### src/rtl/demux_tdm_canais_pkg.sv
// Shared definitions for the TDM channel demultiplexer: default sizing and FSM encoding.
package tdm_defs;

  localparam int N_CANAIS_DEF = 4;
  localparam int W_DEF        = 1;

  typedef enum logic {
    ST_SEARCH = 1'b0,
    ST_LOCKED = 1'b1
  } state_t;

endpackage

### src/rtl/demux_tdm_canais_if.sv
// Bundle of the serial input link and the per-channel outputs of the TDM demultiplexer.
interface demux_tdm_canais_if
  import tdm_defs::*;
#(
  parameter int N_CANAIS = N_CANAIS_DEF,
  parameter int W        = W_DEF
);
  localparam int SEL_W = $clog2(N_CANAIS);

  logic                    in_valid;
  logic [W-1:0]            in_data;
  logic                    in_sync;
  logic [N_CANAIS*W-1:0]   ch_data;
  logic [N_CANAIS-1:0]     ch_valid;
  logic                    frame_done;
  logic [SEL_W-1:0]        sel_atual;
  logic                    locked;
  logic                    sync_err;

  modport master (
    output in_valid, in_data, in_sync,
    input  ch_data, ch_valid, frame_done, sel_atual, locked, sync_err
  );

  modport slave (
    input  in_valid, in_data, in_sync,
    output ch_data, ch_valid, frame_done, sel_atual, locked, sync_err
  );

endinterface

### src/rtl/demux_tdm_canais_contador.sv
// Modulo-N slot counter with enable, synchronous load-to-1 for resync, and a last-slot flag.
module contador_slot #(
  parameter int unsigned N     = 4,
  parameter int unsigned SEL_W = $clog2(N)
) (
  input  logic             clk,
  input  logic             reset,
  input  logic             i_en,
  input  logic             i_clr1,
  output logic [SEL_W-1:0] o_cnt,
  output logic             o_wrap
);

  logic [SEL_W-1:0] r_cnt;
  logic             w_wrap;

  assign w_wrap = (r_cnt == SEL_W'(N - 1));

  always_ff @(posedge clk) begin
    if (reset) begin
      r_cnt <= '0;
    end else if (i_clr1) begin
      // A sync sample always lands in slot 0, so the next slot is 1.
      r_cnt <= SEL_W'(1);
    end else if (i_en) begin
      r_cnt <= w_wrap ? '0 : r_cnt + SEL_W'(1);
    end
  end

  assign o_cnt  = r_cnt;
  assign o_wrap = w_wrap;

endmodule

### src/rtl/demux_tdm_canais.sv
// TDM receiver: locks a slot counter to the frame sync and routes each sample to its channel.
module demux_tdm_canais
  import tdm_defs::*;
#(
  parameter int N_CANAIS = N_CANAIS_DEF,
  parameter int W        = W_DEF
) (
  input  logic                clk,
  input  logic                reset,
  demux_tdm_canais_if.slave   bus
);

  localparam int SEL_W = $clog2(N_CANAIS);

  state_t                r_state;
  state_t                w_state_next;
  logic [N_CANAIS*W-1:0] r_ch_data;
  logic [N_CANAIS-1:0]   r_ch_valid;
  logic                  r_frame_done;
  logic                  r_sync_err;

  logic                  w_wr_en;
  logic [SEL_W-1:0]      w_wr_ch;
  logic                  w_cnt_en;
  logic                  w_cnt_clr1;
  logic                  w_sync_err;
  logic                  w_frame_done;
  logic [SEL_W-1:0]      w_cnt;
  logic                  w_wrap;

  contador_slot #(
    .N     (N_CANAIS),
    .SEL_W (SEL_W)
  ) u_contador (
    .clk    (clk),
    .reset  (reset),
    .i_en   (w_cnt_en),
    .i_clr1 (w_cnt_clr1),
    .o_cnt  (w_cnt),
    .o_wrap (w_wrap)
  );

  always_comb begin
    w_state_next = r_state;
    w_wr_en      = 1'b0;
    w_wr_ch      = '0;
    w_cnt_en     = 1'b0;
    w_cnt_clr1   = 1'b0;
    w_sync_err   = 1'b0;
    w_frame_done = 1'b0;
    unique case (r_state)
      ST_SEARCH: begin
        if (bus.in_valid && bus.in_sync) begin
          w_wr_en      = 1'b1;
          w_cnt_clr1   = 1'b1;
          w_state_next = ST_LOCKED;
        end
      end
      ST_LOCKED: begin
        if (bus.in_valid) begin
          w_wr_en = 1'b1;
          if (bus.in_sync) begin
            // Misplaced sync resyncs in place; the aborted frame gets no frame_done.
            w_cnt_clr1 = 1'b1;
            w_sync_err = (w_cnt != '0);
          end else begin
            w_wr_ch      = w_cnt;
            w_cnt_en     = 1'b1;
            w_frame_done = w_wrap;
          end
        end
      end
    endcase
  end

  always_ff @(posedge clk) begin
    if (reset) begin
      r_state      <= ST_SEARCH;
      r_ch_data    <= '0;
      r_ch_valid   <= '0;
      r_frame_done <= 1'b0;
      r_sync_err   <= 1'b0;
    end else begin
      r_state      <= w_state_next;
      r_ch_valid   <= '0;
      r_frame_done <= w_frame_done;
      r_sync_err   <= w_sync_err;
      if (w_wr_en) begin
        r_ch_data[w_wr_ch*W +: W] <= bus.in_data;
        r_ch_valid[w_wr_ch]       <= 1'b1;
      end
    end
  end

  assign bus.ch_data    = r_ch_data;
  assign bus.ch_valid   = r_ch_valid;
  assign bus.frame_done = r_frame_done;
  assign bus.sync_err   = r_sync_err;
  assign bus.locked     = (r_state == ST_LOCKED);
  assign bus.sel_atual  = w_cnt;

endmodule

### src/flat_wrapper.sv
// flat-port wrapper written by rule: the top's interface ports become plain ports
module demux_tdm_canais_flat import tdm_defs::*;
#(
  parameter int N_CANAIS = N_CANAIS_DEF,
  parameter int W        = W_DEF
)
  (clk, reset, bus_in_valid, bus_in_data, bus_in_sync, bus_ch_data, bus_ch_valid, bus_frame_done, bus_sel_atual, bus_locked, bus_sync_err);
  demux_tdm_canais_if #(.N_CANAIS(N_CANAIS), .W(W)) bus_i ();
  input  logic clk;
  input  logic reset;
  input wire logic [$bits(bus_i.in_valid)-1:0] bus_in_valid;
  input wire logic [$bits(bus_i.in_data)-1:0] bus_in_data;
  input wire logic [$bits(bus_i.in_sync)-1:0] bus_in_sync;
  output wire logic [$bits(bus_i.ch_data)-1:0] bus_ch_data;
  output wire logic [$bits(bus_i.ch_valid)-1:0] bus_ch_valid;
  output wire logic [$bits(bus_i.frame_done)-1:0] bus_frame_done;
  output wire logic [$bits(bus_i.sel_atual)-1:0] bus_sel_atual;
  output wire logic [$bits(bus_i.locked)-1:0] bus_locked;
  output wire logic [$bits(bus_i.sync_err)-1:0] bus_sync_err;
  assign bus_i.in_valid = bus_in_valid;
  assign bus_i.in_data = bus_in_data;
  assign bus_i.in_sync = bus_in_sync;
  assign bus_ch_data = bus_i.ch_data;
  assign bus_ch_valid = bus_i.ch_valid;
  assign bus_frame_done = bus_i.frame_done;
  assign bus_sel_atual = bus_i.sel_atual;
  assign bus_locked = bus_i.locked;
  assign bus_sync_err = bus_i.sync_err;
  demux_tdm_canais #(.N_CANAIS(N_CANAIS), .W(W)) u_core (.clk(clk), .reset(reset), .bus(bus_i));
endmodule
### config.mk
export PLATFORM = ihp-sg13g2
export DESIGN_NAME = demux_tdm_canais_flat
export DESIGN_NICKNAME = d
export VERILOG_FILES = /design/src/rtl/demux_tdm_canais_pkg.sv /design/src/rtl/demux_tdm_canais_if.sv /design/src/rtl/demux_tdm_canais_contador.sv /design/src/rtl/demux_tdm_canais.sv /design/src/flat_wrapper.sv
export SDC_FILE = /design/constraint.sdc
export NUM_CORES = 1
export LEC_CHECK = 0
export ABC_AREA = 1
export BUFFER_PORTS_ARGS = -buffer_cell sg13g2_buf_2
export CORE_AREA = 20 20 83 86
export DETAILED_ROUTE_END_ITERATION = 7
export DIE_AREA = 0 0 103 106
export PLACE_DENSITY = 0.58
export SYNTH_ARGS = -nofsm -noshare
export SYNTH_HDL_FRONTEND = slang
export SYNTH_HIERARCHICAL = 1
export SYNTH_SLANG_ARGS = --single-unit
### constraint.sdc
create_clock -name clk -period 0.8 [get_ports clk]
set_input_delay 0.12 -clock clk [delete_from_list [all_inputs] [get_ports clk]]
set_output_delay 0.12 -clock clk [all_outputs]
set_load 0.01 [all_outputs]
==> results of run 1 <==
[cell families after synthesis]
kind of cell / synth area share [%]
AO/OA/AOI/OAI: 4.11
AND/OR/NAND/NOR: 31.1
XOR/XNOR: 1.32
other: 1.32
flip-flops: 57.7
buffers and inverters: 4.44
[power groups by stage]
stage	clock network (uW)	logic [uW]	registers (uW)
after floorplan	0	39.1	916
after global placement	0	77.6	909
after detailed placement	0	78.8	909
after CTS	220	81.4	889
after global routing	247	94.6	887
final	210	82.7	891
[Yosys cell counts]
master,instances,area share [%]
nand2_2,4,3.9
a21oi_1,5,4.1
inv_1,7,3.5
nand3_1,4,3.3
nor3_1,1,0.82
nand2_1,11,7.2
nor3_2,2,3.0
xnor2_1,1,1.3
nand2b_1,2,1.6
and3_1,1,1.2
nor2_1,6,3.9
nor2b_2,3,3.5
dfrbpq_1,13,58
nand2b_2,2,2.6
inv_4,1,0.99
tiehi,2,1.3
[what timing repair did]
action,CTS,global route
pin swaps,2,2
setup buffers,1,1
endpoints found under the setup margin,5,5
gates resized for setup,2,1
[flip-flops by register name (all words and copies together), names as in the netlist]
signal	count
u_core/u_contador/o_cnt	2
u_core/bus.frame_done	1
u_core/bus.ch_valid	4
u_core/bus.locked	1
u_core/bus.ch_data	4
u_core/bus.sync_err	1
[path summary, 6_finish.rpt]
path	startpoint	to	slack [ps]	cells past startpoint
max	u_core/bus.locked	u_core/bus.ch_data[3]	30	5
min	reset	u_core/bus.ch_data[1]	110	2
max reg2reg	u_core/bus.locked	u_core/bus.ch_data[3]	30	5
min reg2reg	u_core/bus.ch_data[1]	u_core/bus.ch_data[1]	310	2
[stage by stage]
step / hold slack, ps / area, sq um / setup WS, ps / util [%]
after floorplan: 173 / 1180 / 46.2 / -
after global placement: 288 / 1350 / 18.0 / 35.8
after detailed placement: 291 / 1350 / -25.6 / 35.8
after CTS: 108 / 1400 / 4.41 / 37.0
after global routing: 102 / 1410 / -13.2 / 37.3
final: 110 / 1410 / 27.5 / 37.3
[layer usage]
metal / vias up / GRT usage (%) / part of all wire [%]
Metal1: 269 / - / -
Metal2: 190 / 6.99 / 59
Metal3: 6 / 3.46 / 39
Metal4: 0 / 0 / 1.2
Metal5: - / 0 / 0
[layout make-up]
type                    instances  area share, %
flip-flops and latches         13           45.4
multi-input cells              42           28.9
tie cells                      13           6.71
inverters                       8           3.48
clock inverters                 1          0.387
clock buffers                   3           1.94
repair buffers                 21           13.2
==> metrics.md, run 1 <==
| Metric | Value |
|---|---|
| Critical path type | `reg2reg` |
| CP cell instances | `nand2_2 -> nor3_2 -> nand2_2 -> nand2b_2 -> nor2b_2` |
| Post-Route WL | `between 1500 and 2000 um` |
| Die Y | `around 110 um` |
| DRT iter0 DRCs | `23` |
| Clock net sink count | `13` |
| IO buf count | `17` |
| PwrDens | `842 mW/mm^2` |
| Register area share after synthesis | `between 50% and 60%` |
| Tmin final | `just under 800 ps` |
| Clk Latency, worst-skew pair | `roughly 170 ps` |
| Most common cell after layout, fill and taps aside | `buf_2` |
| Post-Syn Instances | `65` |
| Synthesized area | `0.00110 sq mm` |
| Max-cap viol count | `0` |
| Max-slew violation count | `0` |
| Slowest cell on crit path | `dfrbpq_2` |
| Total Power | `1180 uW` |
| Share of cells above drive strength 1 | `34.7%` |
| CP Capture Type | `flop` |
| Die area | `0.0109 sq mm` |
| Drt drc | `0` |
| Net Sw Power | `~190 uW` |
| Gate power share | `around 7%` |
| Post-DP HPWL | `1490 um` |
| Largest net degree at the start of global routing | `9` |
| Core area | `roughly 0.0038 sq mm` |
| Clock power share | `between 10% and 20%` |
| CP startpoint kind | `flop` |
| Number of max-fanout violations in the final report | `0` |
| Row count | `16` |
| First-pass GRT wire length | `approximately 2800 um` |
| Setup TNS | `0 ps` |
| Worst slew pin tran | `around 170 ps` |
| HP Class | `in2reg` |
| Vias in the first global route | `492` |
| Setup-failing EPs final | `0` |
| Sequential share of power | `75.3%` |
| Drt first pass iters | `4` |
| Worst Path Buf+Inv | `0` |
| DR WL Metal4 | `approximately 21 um` |
| Slew Limit Headroom | `93.0%` |
| Average vias per placed instance | `4.60` |
| Layout Cells excl Fill | `101` |
| Metal2 WL | `1080 um` |
| Initial Util | `29.2%` |
| Crit-path most repeated cell | `nand2_2` |
| Antenna violation net count after detailed routing | `0` |
| CTS Buf Count | `3` |
| Syn avg cell area | `roughly 17 sq um` |
| Peak supply drop | `around 0.0031 V` |
| Peak Freq | `around 1.3 GHz` |
| FF+latch area | `~640 sq um` |
| Clk buf depth | `2` |
| Initial antenna violation count | `0` |
| Clk pin slew, worst setup/hold paths | `80 ps` |
| GRT Total Usage | `2.48%` |
| Leakage | `around 0.15 uW` |
| Detailed-route via count | `approximately 470` |
| Post-DR wirelength/cell | `roughly 18 um` |
| CP top delay family | `simple AND/OR/NAND/NOR gates` |
| Switch share | `between 10% and 20%` |
| Hold-fix buffers, CTS | `0` |
| H-tree depth | `1` |
| Number of synthesized register bits | `13` |
| Pint | `996 uW` |
| Fin Clk Skew | `4.74 ps` |
| Final Wtd Congestion | `~0.47` |
| Maximum net fanout on the critical path | `4` |
| Cells after DPL | `95` |
| Status | `finished, final reports clean` |
| Most frequent cells in the layout | `buf_2, tiehi, dfrbpq_1, nand2_1, inv_1` |
| Chip width | `103 um` |
| RSZ-0062 raised after global routing | `yes` |
| Final period utilization | `96.6%` |
| # Taps | `0` |
| CTS tree | `built` |
| N_diodes | `0` |
| DR WL Metal3 | `around 700 um` |
| Count of unique library cells instantiated by Yosys | `16` |
| Multi-input logic area | `406 sq um` |
| CP max stage delay | `~210 ps` |
| CP Data Required Time | `around 860 ps` |
| Total Nets Final | `between 100 and 150` |
| Area delta synth->final | `27.5%` |
| Grt total ovfl | `0` |
| Fillers | `around 250` |
| Top-Level Pins | `18` |
| Clock Tree Root | `buf_2` |
| Crit path DAT | `between 800 and 900 ps` |
| Final Hold Fails | `0` |
| Warnings from Yosys | `5` |
Note: power is estimated with default switching activity, not from simulation.
==> inputs of run 2 (changes only) <==
--- a/config.mk
+++ b/config.mk
@@ -7,10 +7,12 @@
 export LEC_CHECK = 0
 export ABC_AREA = 1
 export BUFFER_PORTS_ARGS = -buffer_cell sg13g2_buf_2
-export CORE_AREA = 20 20 83 86
+export CELL_PAD_IN_SITES_DETAIL_PLACEMENT = 0
+export CELL_PAD_IN_SITES_GLOBAL_PLACEMENT = 1
+export CORE_AREA = 22 22 85 88
 export DETAILED_ROUTE_END_ITERATION = 7
-export DIE_AREA = 0 0 103 106
-export PLACE_DENSITY = 0.58
+export DIE_AREA = 0 0 107 110
+export PLACE_DENSITY = 0.69
 export SYNTH_ARGS = -nofsm -noshare
 export SYNTH_HDL_FRONTEND = slang
 export SYNTH_HIERARCHICAL = 1
==> run 2 against run 1 <==
  * Clock power up 6%
  * Global-route usage about the same
  * Design area up 2.3%
  * Final cell count up 3.0%
  * Critical path depth up 2
  * Wire length up 10%
  * Critical endpoint is now u_core/bus.ch_data[1]
  * The flow now finishes with violations (negative setup slack)
  * Non-clock buffer count up 3
==> metrics.md, run 2 (synthesis results as in run 1) <==
| Metric | Value |
|---|---|
| Status | `finished, violations left` |
| Failing checks | `negative setup slack` |
| Grt total ovfl | `0` |
| Clock net sink count | `13` |
| CTS Buf Count | `3` |
| Peak Freq | `1.22 GHz` |
| Tmin final | `about 800 ps` |
| CP startpoint kind | `flop` |
| Average vias per placed instance | `about 4.7` |
| CP Capture Type | `flop` |
| Initial antenna violation count | `0` |
| Top-Level Pins | `18` |
| CP Data Required Time | `roughly 880 ps` |
| Reg2Reg Setup Slack | `-20 ps` |
| Core area | `about 0.0040 sq mm` |
| Share of cells above drive strength 1 | `a little over a third` |
| Sequential share of power | `around three quarters` |
| Hold path endpoint | `u_core/bus.ch_data[1]` |
| Chip width | `between 100 and 150 um` |
| First-pass GRT wire length | `between 3000 and 4000 um` |
| Leakage | `0.165 uW` |
| DR WL Metal4 | `roughly 6 um` |
| Largest net degree at the start of global routing | `9` |
| CP max stage delay | `around 210 ps` |
| R2r worst-path depth | `7` |
| Worst slew pin tran | `around 180 ps` |
| Worst reg2reg path startpoint | `u_core/bus.locked` |
| Peak supply drop | `approximately 0.008 V` |
| R2R Path End | `u_core/bus.ch_data[1]` |
| DR WL Metal3 | `~960 um` |
| Final period utilization | `103%` |
| Fin Clk Skew | `approximately 8.8 ps` |
| Max-slew violation count | `0` |
| # Taps | `0` |
| Hold_sp | `reset` |
| Max-cap viol count | `0` |
| Slowest cell on crit path | `dfrbpq_2` |
| Total Nets Final | `110` |
| Vias in the first global route | `about 500` |
| Clk pin slew, worst setup/hold paths | `~80 ps` |
| Setup WS post-layout | `-20.8 ps` |
| PwrDens | `roughly 830 mW/mm^2` |
| IO buf count | `17` |
| Drt first pass iters | `2` |
| WHS Path Cells | `2` |
| Post-Route WL | `around 2000 um` |
| Critical path type | `reg2reg` |
| Clk buf depth | `2` |
| Fillers | `280` |
| Number of max-fanout violations in the final report | `0` |
| Switch share | `16.8%` |
| Most frequent cells in the layout | `buf_2, tiehi, dfrbpq_1, nand2_1, inv_1` |
| FF+latch area | `639 sq um` |
| Gate power share | `under 10%` |
| Clock Tree Root | `buf_2` |
| Crit path DAT | `900 ps` |
| Drt drc | `0` |
| Clock power share | `a little under a fifth` |
| H-tree depth | `1` |
| Maximum net fanout on the critical path | `5` |
| RSZ-0062 raised after global routing | `yes` |
| Setup-failing EPs final | `3` |
| CP cell instances | `nand2_2 -> buf_2 -> nor2_2 -> buf_1 -> nand2_2 -> nand2_1 -> a21oi_2` |
| Die Y | `110 um` |
| Crit-path most repeated cell | `nand2_2` |
| Pint | `roughly 1000 uW` |
| Net Sw Power | `201 uW` |
| Final Wtd Congestion | `about 0.46` |
| Slew Limit Headroom | `about 93%` |
| Final Hold Fails | `0` |
| Metal2 WL | `~1100 um` |
| GRT Total Usage | `roughly 2.4%` |
| HP Class | `in2reg` |
| Multi-input logic area | `around 420 sq um` |
| Row count | `17` |
| Setup TNS | `-44.6 ps` |
| Antenna violation net count after detailed routing | `0` |
| DRT iter0 DRCs | `16` |
| Die area | `between 0.01 and 0.015 sq mm` |
| Detailed-route via count | `a little under 500` |
| Hold-fix buffers, CTS | `0` |
| N_diodes | `0` |
| CTS tree | `built` |
| Initial Util | `between 20% and 30%` |
| Post-DR wirelength/cell | `19.4 um` |
| Area delta synth->final | `30.4%` |
| Clk Latency, worst-skew pair | `about 180 ps` |
| Post-DP HPWL | `1590 um` |
| Utilization after layout | `about 36%` |
| Most common cell after layout, fill and taps aside | `buf_2` |
[run 2: cell type report]
class,count,area share [%]
clock buffers,3,1.89
clock inverters,1,0.378
inverters,8,3.40
multi-input cells,42,28.9
flip-flops and latches,13,44.4
tie cells,13,6.56
repair buffers,24,14.5
[run 2: how the worst max path moves through the flow]
| stage | start | to | slack [ps] | depth (start not counted) |
|---|---|---|---|---|
| 6_report | u_core/bus.locked | u_core/bus.ch_data[1] | -20 | 7 |
| 5_1_grt | u_core/bus.locked | u_core/bus.ch_data[1] | -80 | 7 |
| 4_1_cts | u_core/bus.locked | u_core/bus.ch_data[3] | 2 | 5 |
| 3_5_place_dp | u_core/bus.locked | u_core/bus.ch_data[1] | -10 | 5 |
| 3_3_place_gp | u_core/bus.locked | u_core/bus.ch_data[1] | 0.1 | 5 |
| 2_1_floorplan | u_core/bus.locked | u_core/u_contador/o_cnt[0] | 50 | 4 |
[run 2: worst max-delay path, delay by kind of cell, from the launching register on]
kind                   cells  cell delay, ps
buffers and inverters      2             190
AO/OA/AOI/OAI              1              50
flip-flops                 1             210
AND/OR/NAND/NOR            4             260
[run 2: power by group through the flow]
stage | clock (uW) | combinational, uW | sequential, uW
3_5_place_dp | 0 | 80.5 | 909
2_1_floorplan | 0 | 39.1 | 916
5_1_grt | 257 | 98.3 | 887
4_1_cts | 240 | 83.1 | 887
3_3_place_gp | 0 | 80.5 | 909
6_report | 223 | 86.4 | 890
[run 2: what timing repair did]
| item | in CTS | in global routing |
|---|---|---|
| pin swaps | 2 | 1 |
| endpoints found under the setup margin | 5 | 7 |
| setup buffers | 1 | 3 |
| resized for setup | 3 | 3 |
| endpoints found under the hold margin | 0 | 0 |
[run 2: through the flow]
stage	hold WS (ps)	setup WS (ps)	power, uW	instances	instance area, sq um
final	111	-20.8	1200	104	1440
after global routing	98.6	-78.8	1240	104	1440
after CTS	97.1	1.63	1210	101	1410
after detailed placement	296	-12.3	990	96	1360
after global placement	292	0.139	989	96	1360
after floorplan	173	46.2	955	76	1180
[run 2: layer usage]
| layer | share of wire (%) | up-vias | track usage, % |
|---|---|---|---|
| Metal1 | - | 276 | - |
| Metal2 | 52 | 209 | 5.92 |
| Metal3 | 48 | 2 | 4.04 |
| Metal4 | 0.30 | 0 | 0 |
| Metal5 | 0 | - | 0 |
